File: config.mk
export PLATFORM = asap7
export DESIGN_NAME = tl_cdc_master_arbiter
export DESIGN_NICKNAME = d
export VERILOG_FILES = /design/src/rtl/tl_pkg.sv /design/src/rtl/tl_credit_counter.sv /design/src/rtl/tl_cdc_master_arbiter.sv
export SDC_FILE = /design/constraint.sdc
export NUM_CORES = 1
export LEC_CHECK = 0
export BUFFER_PORTS_ARGS = -buffer_cell BUFx2_ASAP7_75t_R
export CAP_MARGIN = 20
export CELL_PAD_IN_SITES_DETAIL_PLACEMENT = 0
export CELL_PAD_IN_SITES_GLOBAL_PLACEMENT = 2
export CORE_UTILIZATION = 24
export CORNER = TC
export DETAILED_ROUTE_END_ITERATION = 16
export PLACE_DENSITY_LB_ADDON = 0.1
export SYNTH_ARGS = -nofsm -noshare
export SYNTH_HDL_FRONTEND = slang
export SYNTH_HIERARCHICAL = 1
export SYNTH_MINIMUM_KEEP_SIZE = 0
export SYNTH_SLANG_ARGS = --single-unit
export TNS_END_PERCENT = 1
File: constraint.sdc
# times in ps, capacitances in fF
create_clock -name clk_in -period 354 [get_ports clk_in]
set_clock_uncertainty 15 [all_clocks]
set_input_delay 53.1 -clock clk_in [delete_from_list [all_inputs] [get_ports clk_in]]
set_output_delay 53.1 -clock clk_in [all_outputs]
set_load 1 [all_outputs]
File: src/rtl/tl_pkg.sv
// Shared TL-UL definitions for the CDC master arbiter slice: widths, opcodes,
// the channel-A payload type and the arbiter state encoding.
package tl_pkg;

  localparam int unsigned TL_AW    = 32;
  localparam int unsigned TL_DW    = 32;
  localparam int unsigned TL_MW    = TL_DW / 8;
  localparam int unsigned TL_OPW   = 3;
  localparam int unsigned TL_PW    = 3;
  localparam int unsigned TL_SW    = 3;
  localparam int unsigned TL_CNT_W = 4;

  localparam logic [TL_OPW-1:0] TL_OP_GET             = 3'd4;
  localparam logic [TL_OPW-1:0] TL_OP_PUT_FULL        = 3'd0;
  localparam logic [TL_OPW-1:0] TL_OP_PUT_PARTIAL     = 3'd1;
  localparam logic [TL_OPW-1:0] TL_OP_ACCESS_ACK      = 3'd0;
  localparam logic [TL_OPW-1:0] TL_OP_ACCESS_ACK_DATA = 3'd1;

  typedef enum logic {
    ARB_IDLE = 1'b0,
    ARB_HOLD = 1'b1
  } arb_state_e;

  typedef struct packed {
    logic [TL_OPW-1:0] opcode;
    logic [TL_PW-1:0]  param;
    logic [TL_SW-1:0]  size;
    logic [TL_AW-1:0]  address;
    logic [TL_MW-1:0]  mask;
    logic [TL_DW-1:0]  data;
  } tl_a_t;

endpackage

File: src/rtl/tl_credit_counter.sv
// Per-master outstanding-request counter: saturating at MAX, never below zero,
// with a full flag that blocks further grants.
module tl_credit_counter
  import tl_pkg::*;
#(
  parameter int unsigned MAX = 4,
  parameter int unsigned W   = TL_CNT_W
) (
  input  logic         clk_in,
  input  logic         reset_in,
  input  logic         inc_i,
  input  logic         dec_i,
  output logic [W-1:0] cnt_o,
  output logic         full_o
);

  logic [W-1:0] cnt_q, cnt_d;

  // Simultaneous inc and dec cancel out
  always_comb begin
    cnt_d = cnt_q;
    if (inc_i && !dec_i && (cnt_q < W'(MAX))) begin
      cnt_d = cnt_q + W'(1);
    end else if (dec_i && !inc_i && (cnt_q != '0)) begin
      cnt_d = cnt_q - W'(1);
    end
  end

  always_ff @(posedge clk_in or posedge reset_in) begin
    if (reset_in) begin
      cnt_q <= '0;
    end else begin
      cnt_q <= cnt_d;
    end
  end

  assign cnt_o  = cnt_q;
  assign full_o = (cnt_q >= W'(MAX));

endmodule

File: src/rtl/tl_cdc_master_arbiter.sv
// Two-master TL-UL arbiter in front of the 100/24 MHz CDC adapter.
// Define TL_ARB_FIXED_PRIO_EN for fixed M0 priority; default is round-robin.
module tl_cdc_master_arbiter
  import tl_pkg::*;
#(
  parameter int unsigned ADDR_WIDTH      = TL_AW,
  parameter int unsigned DATA_WIDTH      = TL_DW,
  parameter int unsigned MASK_WIDTH      = DATA_WIDTH / 8,
  parameter int unsigned OPCODE_WIDTH    = TL_OPW,
  parameter int unsigned PARAM_WIDTH     = TL_PW,
  parameter int unsigned SIZE_WIDTH      = TL_SW,
  parameter int unsigned MAX_OUTSTANDING = 4
) (
  input  logic                    clk_in,
  input  logic                    reset_in,
  input  logic                    m0_a_valid,
  output logic                    m0_a_ready,
  input  logic [OPCODE_WIDTH-1:0] m0_a_opcode,
  input  logic [PARAM_WIDTH-1:0]  m0_a_param,
  input  logic [SIZE_WIDTH-1:0]   m0_a_size,
  input  logic [ADDR_WIDTH-1:0]   m0_a_address,
  input  logic [MASK_WIDTH-1:0]   m0_a_mask,
  input  logic [DATA_WIDTH-1:0]   m0_a_data,
  output logic                    m0_d_valid,
  input  logic                    m0_d_ready,
  output logic [OPCODE_WIDTH-1:0] m0_d_opcode,
  output logic [PARAM_WIDTH-1:0]  m0_d_param,
  output logic [SIZE_WIDTH-1:0]   m0_d_size,
  output logic [DATA_WIDTH-1:0]   m0_d_data,
  output logic                    m0_d_error,
  input  logic                    m1_a_valid,
  output logic                    m1_a_ready,
  input  logic [OPCODE_WIDTH-1:0] m1_a_opcode,
  input  logic [PARAM_WIDTH-1:0]  m1_a_param,
  input  logic [SIZE_WIDTH-1:0]   m1_a_size,
  input  logic [ADDR_WIDTH-1:0]   m1_a_address,
  input  logic [MASK_WIDTH-1:0]   m1_a_mask,
  input  logic [DATA_WIDTH-1:0]   m1_a_data,
  output logic                    m1_d_valid,
  input  logic                    m1_d_ready,
  output logic [OPCODE_WIDTH-1:0] m1_d_opcode,
  output logic [PARAM_WIDTH-1:0]  m1_d_param,
  output logic [SIZE_WIDTH-1:0]   m1_d_size,
  output logic [DATA_WIDTH-1:0]   m1_d_data,
  output logic                    m1_d_error,
  output logic                    a_valid_out,
  input  logic                    a_ready_out,
  output logic [OPCODE_WIDTH-1:0] a_opcode_out,
  output logic [PARAM_WIDTH-1:0]  a_param_out,
  output logic [SIZE_WIDTH-1:0]   a_size_out,
  output logic [ADDR_WIDTH-1:0]   a_address_out,
  output logic [MASK_WIDTH-1:0]   a_mask_out,
  output logic [DATA_WIDTH-1:0]   a_data_out,
  output logic                    a_source_out,
  input  logic                    d_valid_in,
  output logic                    d_ready_in,
  input  logic [OPCODE_WIDTH-1:0] d_opcode_in,
  input  logic [PARAM_WIDTH-1:0]  d_param_in,
  input  logic [SIZE_WIDTH-1:0]   d_size_in,
  input  logic [DATA_WIDTH-1:0]   d_data_in,
  input  logic                    d_error_in,
  input  logic                    d_source_in,
  output logic                    unexpected_resp
);

  arb_state_e          state_q, state_d;
  tl_a_t               a_q, a_d;
  logic                a_valid_q, a_source_q, unexp_q;
  logic                grant0, grant1, a_fire;
  logic                elig0, elig1, full0, full1;
  logic                dec0, dec1, d_sel_zero, d_hs;
  logic [TL_CNT_W-1:0] cnt0, cnt1;
`ifndef TL_ARB_FIXED_PRIO_EN
  logic                rr_ptr_q;
`endif

  assign elig0 = m0_a_valid & ~full0;
  assign elig1 = m1_a_valid & ~full1;

  always_ff @(posedge clk_in or posedge reset_in) begin
    if (reset_in) begin
      state_q <= ARB_IDLE;
    end else begin
      state_q <= state_d;
    end
  end

  always_comb begin
    state_d = state_q;
    case (state_q)
      ARB_IDLE: if (elig0 || elig1) state_d = ARB_HOLD;
      ARB_HOLD: if (a_ready_out)    state_d = ARB_IDLE;
      default:                      state_d = ARB_IDLE;
    endcase
  end

  // Grants exist only in IDLE, which caps throughput at one request per two cycles
  always_comb begin
    grant0 = 1'b0;
    grant1 = 1'b0;
    if (state_q == ARB_IDLE) begin
`ifdef TL_ARB_FIXED_PRIO_EN
      grant0 = elig0;
      grant1 = elig1 & ~elig0;
`else
      if (!rr_ptr_q) begin
        grant0 = elig0;
        grant1 = elig1 & ~elig0;
      end else begin
        grant1 = elig1;
        grant0 = elig0 & ~elig1;
      end
`endif
    end
    a_fire = grant0 | grant1;
  end

  assign m0_a_ready = grant0;
  assign m1_a_ready = grant1;

  always_comb begin
    a_d.opcode  = grant1 ? TL_OPW'(m1_a_opcode)  : TL_OPW'(m0_a_opcode);
    a_d.param   = grant1 ? TL_PW'(m1_a_param)    : TL_PW'(m0_a_param);
    a_d.size    = grant1 ? TL_SW'(m1_a_size)     : TL_SW'(m0_a_size);
    a_d.address = grant1 ? TL_AW'(m1_a_address)  : TL_AW'(m0_a_address);
    a_d.mask    = grant1 ? TL_MW'(m1_a_mask)     : TL_MW'(m0_a_mask);
    a_d.data    = grant1 ? TL_DW'(m1_a_data)     : TL_DW'(m0_a_data);
  end

  always_ff @(posedge clk_in or posedge reset_in) begin
    if (reset_in) begin
      a_valid_q  <= 1'b0;
      a_q        <= '0;
      a_source_q <= 1'b0;
      unexp_q    <= 1'b0;
`ifndef TL_ARB_FIXED_PRIO_EN
      rr_ptr_q   <= 1'b0;
`endif
    end else begin
      if (a_fire) begin
        a_q        <= a_d;
        a_source_q <= grant1;
        a_valid_q  <= 1'b1;
`ifndef TL_ARB_FIXED_PRIO_EN
        rr_ptr_q   <= grant0;
`endif
      end else if ((state_q == ARB_HOLD) && a_ready_out) begin
        a_valid_q <= 1'b0;
      end
      if (d_valid_in && d_sel_zero) begin
        unexp_q <= 1'b1;
      end
    end
  end

  assign a_valid_out     = a_valid_q;
  assign a_opcode_out    = OPCODE_WIDTH'(a_q.opcode);
  assign a_param_out     = PARAM_WIDTH'(a_q.param);
  assign a_size_out      = SIZE_WIDTH'(a_q.size);
  assign a_address_out   = ADDR_WIDTH'(a_q.address);
  assign a_mask_out      = MASK_WIDTH'(a_q.mask);
  assign a_data_out      = DATA_WIDTH'(a_q.data);
  assign a_source_out    = a_source_q;
  assign unexpected_resp = unexp_q;

  // Responses for a master with nothing in flight are swallowed and flagged
  assign d_sel_zero = d_source_in ? (cnt1 == '0) : (cnt0 == '0);
  assign d_ready_in = d_sel_zero | (d_source_in ? m1_d_ready : m0_d_ready);
  assign d_hs       = d_valid_in & d_ready_in & ~d_sel_zero;
  assign dec0       = d_hs & ~d_source_in;
  assign dec1       = d_hs & d_source_in;
  assign m0_d_valid = d_valid_in & ~d_source_in & (cnt0 != '0);
  assign m1_d_valid = d_valid_in & d_source_in & (cnt1 != '0);

  assign m0_d_opcode = d_opcode_in;
  assign m0_d_param  = d_param_in;
  assign m0_d_size   = d_size_in;
  assign m0_d_data   = d_data_in;
  assign m0_d_error  = d_error_in;
  assign m1_d_opcode = d_opcode_in;
  assign m1_d_param  = d_param_in;
  assign m1_d_size   = d_size_in;
  assign m1_d_data   = d_data_in;
  assign m1_d_error  = d_error_in;

  tl_credit_counter #(.MAX(MAX_OUTSTANDING), .W(TL_CNT_W)) u_cred0 (
    .clk_in   (clk_in),
    .reset_in (reset_in),
    .inc_i    (grant0),
    .dec_i    (dec0),
    .cnt_o    (cnt0),
    .full_o   (full0)
  );

  tl_credit_counter #(.MAX(MAX_OUTSTANDING), .W(TL_CNT_W)) u_cred1 (
    .clk_in   (clk_in),
    .reset_in (reset_in),
    .inc_i    (grant1),
    .dec_i    (dec1),
    .cnt_o    (cnt1),
    .full_o   (full1)
  );

endmodule

Word level (Yosys, flattened, before mapping). Index checks and enable logic that the tools add are counted.

Flip-flop bits (word level): 90. Word-level logic and storage cells: 85.

Add/sub/neg operators: 4. Order comparisons: 4. Mux-type cells: 21. Bitwise logic cells: 21. Reductions and logical operators: 22.

Operators with widths (count): $mux W32 (2); $mux W4 (5); $and A1 B1 Y1 (12); $logic_and A1 B1 Y1 (10); $mux W1 (10); $mux W3 (3); $add A4 B1 Y4 const B (2); $ge A4 B3 Y1 const B (2); $logic_not A4 Y1 (2); $lt A4 B3 Y1 const B (2); $reduce_bool A4 Y1 (2); $sub A4 B1 Y4 const B (2); $not A1 Y1 (7); $reduce_bool A2 Y1 (3); $logic_not A1 Y1 (4); $or A1 B1 Y1 (2); $pmux W1 S2 (1); $logic_or A1 B1 Y1 (1).

Depth between registers and ports, before layout. Gate-level depths: netlist (run 1).

Depth in word-level cells: 12. Gate-level depth with buffers: 11. Gate-level depth less buffers: 9.

Hierarchy. The synthesis (run 1) kept the hierarchy.

By module, submodules not included: tl_cdc_master_arbiter (times used 1, cells an instance 511, area an instance 69.984 um2); tl_credit_counter (times used 2, cells an instance 31, area an instance 3.893 um2).

Worst setup path after synthesis (run 1). Ideal clock, no wire load.

Path type: reg2reg. From: register u_cred1.cnt_q[3] (netlist: u_cred1/cnt_o[3]). To: register u_cred0.cnt_q[2] (netlist: u_cred0/cnt_o[2]). Library setup time: 20.5 ps. Data arrival time: 325.4 ps. Required time: 318.5 ps. Path slack: -6.9 ps. Cell stages (with the launch flop): 12. Buffers on the path: 2. Clock period less this slack: 360.9 ps. Cells stage by stage: DFFASRHQNx1 AND2x4 INVx2 INVx1 AO22x1 OA211x2 BUFx6f BUFx12f INVx2 AND3x2 AND4x1 AO221x2.

Word-level cells in the longest chain between the ends: 11. Elaborated cells between the ends (all ways): 22.

RTL lines: from (decl) (RTL line tl_credit_counter.sv:17) `logic [W-1:0] cnt_q, cnt_d;`; from (signal assigned) (RTL line tl_credit_counter.sv:33) `cnt_q <= cnt_d;`; $ge A4 B3 Y1 * (RTL line tl_credit_counter.sv:38) `assign full_o = (cnt_q >= W'(MAX));`; via full1 (RTL line tl_cdc_master_arbiter.sv:70) `logic elig0, elig1, full0, full1;`; $not A1 Y1 * (RTL line tl_cdc_master_arbiter.sv:78) `assign elig1 = m1_a_valid & ~full1;`; $and A1 B1 Y1 * (RTL line tl_cdc_master_arbiter.sv:78); $not A1 Y1 * (RTL line tl_cdc_master_arbiter.sv:111) `grant0 = elig0 & ~elig1;`; $and A1 B1 Y1 * (RTL line tl_cdc_master_arbiter.sv:111); $mux W1 * (RTL line tl_cdc_master_arbiter.sv:106) `if (!rr_ptr_q) begin`; $mux W1 * (RTL line tl_cdc_master_arbiter.sv:101) `if (state_q == ARB_IDLE) begin`; via m0_a_ready (RTL line tl_cdc_master_arbiter.sv:17) `output logic m0_a_ready,`; $logic_not A1 Y1 (RTL line tl_credit_counter.sv:24) `end else if (dec_i && !inc_i && (cnt_q != '0)) begin`; $logic_and A1 B1 Y1 (2 in a row) (RTL line tl_credit_counter.sv:24); $reduce_bool A2 Y1 (no source line); to (signal assigned) (RTL line tl_credit_counter.sv:33); to (decl) (RTL line tl_credit_counter.sv:17).

The timed path passes the listed nets; every way through them passes the cells marked *. A chain may end at the register's enable or synchronous reset.

Worst setup path in the final report (run 1).
From: register u_cred1.cnt_q[2] (netlist: u_cred1/cnt_o[2]). To: output m0_a_ready.

Word-level cells in the longest chain between the ends: 7.

RTL lines (RTL line): $ge A4 B3 Y1 (tl_credit_counter.sv:38); via full1 (tl_cdc_master_arbiter.sv:70); $not A1 Y1 (tl_cdc_master_arbiter.sv:78); $and A1 B1 Y1 (tl_cdc_master_arbiter.sv:78); $not A1 Y1 (tl_cdc_master_arbiter.sv:111); $and A1 B1 Y1 (tl_cdc_master_arbiter.sv:111); $mux W1 (tl_cdc_master_arbiter.sv:106); $mux W1 (tl_cdc_master_arbiter.sv:101); to (decl) (tl_cdc_master_arbiter.sv:17).

The timed path passes the listed nets, and every way through them passes these cells.

==> flow_summary.ini, run 1 <==
[run_status]
outcome = complete, but fails checks
violations = setup timing

[logic_synthesis]
synthCells = 573
synthesis.area_sq_um = 77.8
synth-compound-area-share_pct = 24.5
synthAdderAreaFrac_pct = 0
yosysTopAreaCell = DFFASRHQNx1
synth_comb_area_leader = compound AO/OA/AOI/OAI gates
syn_avg_cell_area_sq_um = 0.136
seq_area_frac_synth_pct = 43.9
synth_area_leaders = DFFASRHQNx1 (44%), AO221x1 (11%), BUFx2 (10%)
synthSimpleGateAreaFrac_pct = 12.8
synth.distinct_cells = 30
yosys_warnings = 34
yosys.area.top_type_share_pct = 43.9
synth_seq_cells = 90
synthXorXnorAreaFrac_pct = 0

[die]
rows = 66
die_width_um = 20.0
initial_core_util_pct = 24.3
die_height_um = 20.0
io_pins = 374
core_area_sq_um = 319
dieArea_sq_um = 400

[placed_design]
dp_slack_ps = 13.0
place_inst = 932
hpwl_um = 1730
routabilityCongestion = 0.551
io_buffers = 247

[global_route]
track_usage_pct = 7.36
grt_max_degree = 78
overflow = 0
grt_pass1_vias = 6711
grt_pass1_wl_um = 3660

[finish]
final_common_cell = BUFx2
finalNonFillerCells = 1068
fin_nets = 1137
syn_to_final_growth_pct = 36.7
final_cell_mix = BUFx2 (363), INVx1 (96), DFFASRHQNx1 (90), TIEHIx1 (90), AND3x1 (87)
antenna_cells = 0
drive_above_1_share_pct = 49.9

[flow_run]
cap_violations = 0

[worst_setup_path]
max_stage_delay_ps = 75
crit_slowest_cell = DFFASRHQNx1
timing.critical_path.to_type = primary output
path_depth = 7
path_cells = AND2x4, INVx4, INVx3, AO22x2, OA211x2, BUFx6f, BUFx6f
ff2ff_setup_slack_ps = 10
crit_arrival_ps = 288
cp.required_ps = 286
crit_fanout = 4
cp.buffers_inverters = 4
reg2regPathDepth = 10
critical-path-top-delay-family = flip-flops
cp-start-kind = flip-flop
path_common_cell = BUFx6f
crit_type = flip-flop to primary output

[timing]
timing.final.ws_setup_ps = -2.18
fin_crit_sh_pct = 101
final-max-slew-violation-count = 0
min_period_ps = 356
worst_pin_slew_ps = 126
setup_viol = 2
slew-limit-headroom_pct = 60.5
fmax_mhz = 2810
hold_viol_final = 0
rsz0062_at_grt = yes

[cts]
ctsLongestPathBuffers = 2
cts.sinks = 90
numCtsBuffers = 9
cts_root_buf = BUFx4
tritoncts = built
clk_pin_slew_ps = 28
cts.htree.levels = 3
clkLatencyLatePin_ps = 66

[detailed_routing]
viasPerCell = 6.51
drt-pass1-iter-count = 4
wl_per_cell_um = 2.34
finalWirelength_um = 2500
drt_iter0_markers = 224
drc = 0
vias = 6957
ant_nets = 0

[min_path]
hold_class = input pin to flip-flop
hold_depth = 3

[power]
p_leak_nw = 77.4
vdd_drop_max_v = 0.00224
power.density_cell_area_nw_per_um2 = 12400
-- final timing paths --
kind	start	to
max reg2reg	u_cred1/cnt_o[2]	u_cred0/cnt_o[2]
min	m1_a_data[28]	a_data_out[28]
min in group asynchronous	reset_in	a_mask_out[2]
min reg2reg	a_source_out	a_source_out
max	u_cred1/cnt_o[2]	m0_a_ready
max in group asynchronous	reset_in	a_data_out[11]
-- through the flow --
stage	hold slack [ps]	area, sq um	TNS [ps]	power, mW	util, %
2_1_floorplan	25.6	81.7	0	0.883	-
3_3_place_gp	52.9	95.6	0	1.10	29.9
3_5_place_dp	52.9	95.6	0	1.10	29.9
4_1_cts	0.0791	105	-18.2	1.32	32.7
5_1_grt	0.0464	106	-30.3	1.37	33.3
6_report	4.48	106	-3.48	1.31	33.3
-- report_power, final --
part,internal [mW],switching (mW),total (mW)
sequential,0.487,0.0479,0.535
combinational,0.346,0.258,0.604
clock,0.0726,0.103,0.175
-- tightest hold or removal path: stages --
cell and delay, ps:
BUFx2 15, AND3x1 14, AO221x1 21
-- layout make-up --
cell class | instances | area [sq um]
clock buffer | 13 | 1.41
clock inverter | 2 | 0.146
fill | 1591 | 213
inverter | 106 | 4.90
multi-input combinational | 251 | 29.2
sequential | 90 | 34.1
tap | 132 | 3.85
tie | 90 | 3.94
timing repair buffer | 384 | 28.8
-- cells in the mapped netlist --
cell type    instances
INVx4                2
BUFx3                6
OR2x2                1
OA211x2              3
AND3x2               5
AO221x2              2
AND2x4               2
OA21x2              19
DFFASRHQNx1         90
AO21x2               2
AND2x2               4
INVx1               99
INVx2                5
TIEHIx1              3
NOR2x1               2
AND4x1               2
OR4x1                2
AOI211x1             2
AO21x1              28
AND3x1              87
BUFx2              110
BUFx12f              1
BUFx6f               6
OR3x1                4
OAI21x1              3
AO22x1               3
AO221x1             58
OA31x2              19
NAND2x1              2
AOI21x1              1
-- per-layer routing --
layer  wire length (um)  vias to the layer above  global-route usage, %
M4                  212                      240                   2.39
M5                  188                       32                   3.67
M1                    -                     2508                      -
M7                    0                        -                      0
M2                  964                     3703                   15.8
M6                    3                        0                  0.172
M3                 1130                      474                   14.2
-- state kept, by name, indices dropped and copies added (netlist names) --
name             flops
a_valid_out          1
state_q              1
a_address_out       32
u_cred0/cnt_o        4
a_mask_out           4
u_cred1/cnt_o        4
a_param_out          3
a_size_out           3
unexpected_resp      1
a_data_out          32
rr_ptr_q             1
a_source_out         1
a_opcode_out         3
-- what timing repair did --
action,4_1_cts,5_1_grt
setup endpoints to repair,2,6
hold buffers,93,23
setup buffers,5,0
pin swaps,3,6
resized for setup,7,4
hold endpoints to repair,81,23
-- cells by family (layout without fill, tap and decap cells) --
| logic type | count (synthesis) | in the layout |
|---|---|---|
| compound gates | 140 | 140 |
| other cells | 3 | 90 |
| flops | 90 | 90 |
| buf+inv | 229 | 505 |
| simple gates | 111 | 111 |
Power figures use the tool's default switching activity.
==> run 2, diff against run 1 <==
- CORE_UTILIZATION: 24 -> 26
- CTS_BUF_LIST: default -> BUFx16f_ASAP7_75t_R
- clock period: 354 -> 345 ps (I/O delays scaled with it)
==> run 2 against run 1 <==
Non-clock buffer count fell by 107. Cell area fell by 4.9%. Final cell count fell by 10%. The run now ends clean. Largest power group unchanged.
==> flow_summary.ini, run 2 (same netlist as run 1, synthesis figures left out) <==
[run_status]
outcome = complete, no violations

[timing]
slew-limit-headroom_pct = 58.5
totalNegativeSetupSlack_ps = 0
final-max-slew-violation-count = 0
hold_viol_final = 0
fin_crit_sh_pct = 98.7
timing.final.ws_setup_ps = 4.44
worst_pin_slew_ps = 133
min_period_ps = 341
hold_ws_ps = 9.84
fmax_mhz = 2940
rsz0062_at_grt = yes
setup_viol = 0

[die]
die_width_um = 19.3
io_pins = 374
core_area_sq_um = 293
initial_core_util_pct = 26.5
die_height_um = 19.3
rows = 63
dieArea_sq_um = 372

[detailed_routing]
wl_m4_um = 265
vias = 6638
m3_length_um = 1050
wl_per_cell_um = 2.55
ant_nets = 0
drt_iter0_markers = 288
drt-pass1-iter-count = 4
viasPerCell = 6.94
wl_m2_um = 931
drc = 0
finalWirelength_um = 2440

[min_path]
hold_depth = 2
hold_class = input pin to flip-flop

[cts]
tritoncts = built
clk_pin_slew_ps = 16
ctsLongestPathBuffers = 2
clkLatencyLatePin_ps = 49
cts.sinks = 90
cts_root_buf = BUFx16f
cts.htree.levels = 3
numCtsBuffers = 9

[power]
p_leak_nw = 75.6
power_mw = 1.46
vdd_drop_max_v = 0.00344
power.density_cell_area_nw_per_um2 = 14500

[worst_setup_path]
timing.critical_path.to_type = primary output
critical-path-top-delay-family = compound AO/OA/AOI/OAI gates
path_depth = 7
crit_fanout = 4
crit_arrival_ps = 274
reg2regPathDepth = 10
cp.required_ps = 278
crit_slowest_cell = DFFASRHQNx1
path_cells = AND2x4, INVx4, INVx3, AO22x2, OA211x2, BUFx16f, BUFx6f
cp-start-kind = flip-flop
max_stage_delay_ps = 64
cp.buffers_inverters = 4
crit_type = flip-flop to primary output

[placed_design]
routabilityCongestion = 0.553
io_buffers = 247
hpwl_um = 1710
place_inst = 929
placed_area_sq_um = 96.0
dp_slack_ps = 12.4

[finish]
finalNonFillerCells = 956
finalInstanceArea_sq_um = 101
fin_nets = 1030
antenna_cells = 0
final_cell_mix = BUFx2 (248), INVx1 (97), DFFASRHQNx1 (90), TIEHIx1 (90), AND3x1 (87)
final_common_cell = BUFx2
drive_above_1_share_pct = 43.4
utilization_pct = 34.5
syn_to_final_growth_pct = 30.0

[global_route]
grt_max_degree = 78
grt_pass1_wl_um = 3550
track_usage_pct = 7.74
overflow = 0
grt_pass1_vias = 6321

[flow_run]
cap_violations = 0
run 2: cell types whose count changed in the layout (fill, tap and decap cells not counted), sizes merged:
| cell | delta |
|---|---|
| BUF | -111 |
| INV | +4 |
| CKINVDC | +1 |
run 2: final timing paths:
kind,to,start,slack [ps]
max in group asynchronous,a_mask_out[0],reset_in,171
min in group asynchronous,u_cred1/cnt_o[3],reset_in,17
worst max register to register,u_cred0/cnt_o[2],u_cred1/cnt_o[3],6
worst min-delay path,a_address_out[22],m0_a_address[22],10
worst min register to register,unexpected_resp,unexpected_resp,55
worst max-delay path,m0_a_ready,u_cred1/cnt_o[3],4
run 2: power by group:
part	switching [mW]	internal (mW)
registers	0.0481	0.503
logic	0.257	0.321
clock network	0.141	0.190
run 2: routing by layer:
metal / share of wire, % / GRT usage, % / vias up
M1: - / - / 2295
M2: 38 / 17.1 / 3571
M3: 43 / 14.3 / 496
M4: 11 / 3.08 / 225
M5: 7.7 / 3.67 / 51
M6: 0.33 / 0.374 / 0
M7: 0 / 0 / -
run 2: worst reg2reg max path, stage delays in order, from the launching register on:
cell and delay (ps):
DFFASRHQNx1 64, AND2x4 30, INVx4 9, INVx3 7
AO22x2 26, OA211x2 45, BUFx3 29, INVx5 9
AND3x4 30, AND4x1 32, AO221x2 22
run 2: layout make-up:
| cell class | instances | area (sq um) |
|---|---|---|
| Tie cell | 90 | 3.94 |
| Tap cell | 126 | 3.67 |
| Fill cell | 1520 | 192 |
| Multi-Input combinational cell | 251 | 29.2 |
| Clock buffer | 9 | 2.89 |
| Timing Repair Buffer | 277 | 21.5 |
| Clock inverter | 7 | 0.860 |
| Sequential cell | 90 | 34.1 |
| Inverter | 106 | 4.94 |
run 2: timing repair:
action / in CTS / in global routing
setup endpoints to repair: 1 / 2
hold buffers: 2 / 0
gates cloned: 2 / 0
pin swaps: 4 / 4
resized for setup: 6 / 2
setup buffers: 6 / 2
hold endpoints to repair: 9 / 0
==> run 3, diff against run 2 <==
- RECOVER_POWER: default -> 25
- SYNTH_HIERARCHICAL: 1 -> default
- SYNTH_MINIMUM_KEEP_SIZE: 0 -> default
==> run 3 against run 2 <==
The flow now finishes with violations (slew limit). Area after synthesis is 6.5% higher. Cell area grew 2.2%. Sequential cell count stayed put. Register-to-register slack better by 6 ps. Setup slack better by 7.3 ps. Sequential share of layout area down 0.73 points. Clock power shrank 5%. Sequential power rose by 12%. Worst hold slack gained 7.2 ps. Combinational power decreased by 18%. Count of clock-buffer cells in the layout stayed put. Die area rose by 5.9%. Critical path type is now flip-flop to flip-flop. Largest cell class unchanged.
==> flow_summary.ini, run 3 <==
[placed_design]
io_buffers = 247
routabilityCongestion = 0.540
hpwl_um = 1660

[logic_synthesis]
synth.distinct_cells = 28
synth_area_leaders = DFFASRHQNx1 (41%), AOI21x1 (11%), OA211x2 (11%)
synthCells = 667
yosysTopAreaCell = DFFASRHQNx1
synthesis.area_sq_um = 82.9
yosys_warnings = 1
syn_avg_cell_area_sq_um = 0.124
yosysMostFrequentCell = INVx1
synth_seq_cells = 90
ys_top_cells_by_count = INVx1 (172), BUFx2 (98), DFFASRHQNx1 (90)
yosys.area.top_type_share_pct = 41.2
async_flop_share_pct = 100
synth_ff_type = DFFASRHQNx1
seq_area_frac_synth_pct = 41.2

[worst_setup_path]
cp-start-kind = flip-flop
crit_fanout = 4
critical-path-top-delay-family = simple AND/OR/NAND/NOR gates
crit_path_end = u_cred0.cnt_o[1]
crit_type = flip-flop to flip-flop
path_common_cell = NAND2x1
setup.worst_path.start = u_cred0.cnt_o[3]
cp.required_ps = 359
ff2ff_setup_slack_ps = 12
crit-reg2reg-launch = u_cred0.cnt_o[3]
max_stage_delay_ps = 69
path_depth = 7
reg2regPathDepth = 7
crit_arrival_ps = 347
rr_endpoint = u_cred0.cnt_o[1]
cp.buffers_inverters = 1
crit_slowest_cell = DFFASRHQNx1
timing.critical_path.to_type = flip-flop
path_cells = BUFx3, AND4x1, OR4x1, NAND2x1, FAx1, NAND2x1, OA21x2

[run_status]
violations = slew limit
outcome = complete, but fails checks

[cts]
tritoncts = built
cts.sinks = 90
clkLatencyLatePin_ps = 49
cts.htree.levels = 3
numCtsBuffers = 9
cts_root_buf = BUFx16f
clk_pin_slew_ps = 13
ctsLongestPathBuffers = 2

[die]
io_pins = 374
initial_core_util_pct = 26.5
die_width_um = 19.9
die_height_um = 19.9
dieArea_sq_um = 394
rows = 65
core_area_sq_um = 313

[timing]
rsz0062_at_grt = no
final-max-slew-violation-count = 47
hold_ws_ps = 17.0
fin_crit_sh_pct = 96.6
setup_viol = 0
min_period_ps = 333
totalNegativeSetupSlack_ps = 0
fmax_mhz = 3000
hold_viol_final = 0
worst_pin_slew_ps = 437
slew-limit-headroom_pct = -36.7

[detailed_routing]
drc = 0
viasPerCell = 6.00
drt-pass1-iter-count = 3
drt_iter0_markers = 100
ant_nets = 0
wl_per_cell_um = 2.03
finalWirelength_um = 2120
vias = 6271

[min_path]
hold_class = input pin to flip-flop

[power]
p_leak_nw = 81.9
power.density_cell_area_nw_per_um2 = 13600
vdd_drop_max_v = 0.00321
power_mw = 1.41

[finish]
fin_nets = 1119
nFillCells = 1664
antenna_cells = 0
final_common_cell = BUFx2
syn_to_final_growth_pct = 24.7
final_cell_mix = BUFx2 (247), INVx1 (172), DFFASRHQNx1 (90), TIEHIx1 (90), NAND2x1 (81)
drive_above_1_share_pct = 40.7

[global_route]
grt_pass1_vias = 6356
track_usage_pct = 6.50
overflow = 0
grt_pass1_wl_um = 3220
grt_max_degree = 78

[flow_run]
cap_violations = 0
-- run 3: cell count changes in the layout (fill, tap and decap cells not counted), moves of 6 or more --
cell	before	now
OA211x2	3	78
NAND2x1	2	81
AO221x1	58	0
BUFx3	19	13
OA31x2	19	0
AND3x1	87	4
INVx1	97	172
AOI21x1	1	80
OA21x2	19	3
AO21x1	28	5
-- run 3: worst min path at each step --
stage	end	cells after the start	start	slack, ps
after CTS	state_q	3	a_ready_out	13
after global placement	a_valid_out	1	a_valid_out	42
final	unexpected_resp	2	d_valid_in	17
after detailed placement	a_opcode_out[1]	1	a_opcode_out[1]	43
after global routing	state_q	3	a_ready_out	15
after floorplan	a_valid_out	1	a_valid_out	40
-- run 3: per-stage QoR --
| stage | setup slack [ps] | util, % | instance area [sq um] | std cells |
|---|---|---|---|---|
| final | 11.7 | 33.0 | 103 | 1046 |
| after global routing | 0.174 | 33.0 | 103 | 1046 |
| after CTS | 1.27 | 33.0 | 103 | 1045 |
| after detailed placement | 19.4 | 31.9 | 99.9 | 1031 |
| after global placement | 19.3 | 31.9 | 99.9 | 1031 |
| after floorplan | 26.4 | - | 86.8 | 756 |
-- run 3: layout make-up --
| cell class | instances | area [sq um] | area share (%) |
|---|---|---|---|
| Clock buffer | 9 | 2.89 | 2.79 |
| Multi-Input combinational cell | 283 | 30.4 | 29.4 |
| Clock inverter | 6 | 0.437 | 0.423 |
| Timing Repair Buffer | 266 | 20.3 | 19.6 |
| Tie cell | 90 | 3.94 | 3.81 |
| Tap cell | 130 | 3.79 | 3.67 |
| Sequential cell | 90 | 34.1 | 33.0 |
| Inverter | 172 | 7.55 | 7.31 |
-- run 3: cells by family after synthesis --
group	share of synthesized area, %
xor gates and xnor gates	0.792
adders and majority gates	0.493
and+or+nand+nor	11.8
AOI/OAI and AO/OA	23.6
other	0.0528
DFF	41.2
buffers and inverters	22.1
-- run 3: power by group --
group / internal [mW] / switching [mW]
Clock: 0.185 / 0.129
Sequential: 0.515 / 0.104
Combinational: 0.247 / 0.229
-- run 3: metal layers --
metal	up-vias	routed length (um)	GRT usage (%)
M1	2377	-	-
M2	3250	768	13.5
M3	359	944	12.5
M4	267	184	2.32
M5	18	223	3.72
M6	0	2	0.0974
M7	-	0	0
-- run 3: what timing repair did --
| item | in CTS | in global routing |
|---|---|---|
| gates resized for setup | 1 | 4 |
| hold buffers | 0 | 0 |
| cloned | 0 | 0 |
| setup endpoints to repair | 1 | 20 |
| setup buffers | 0 | 1 |
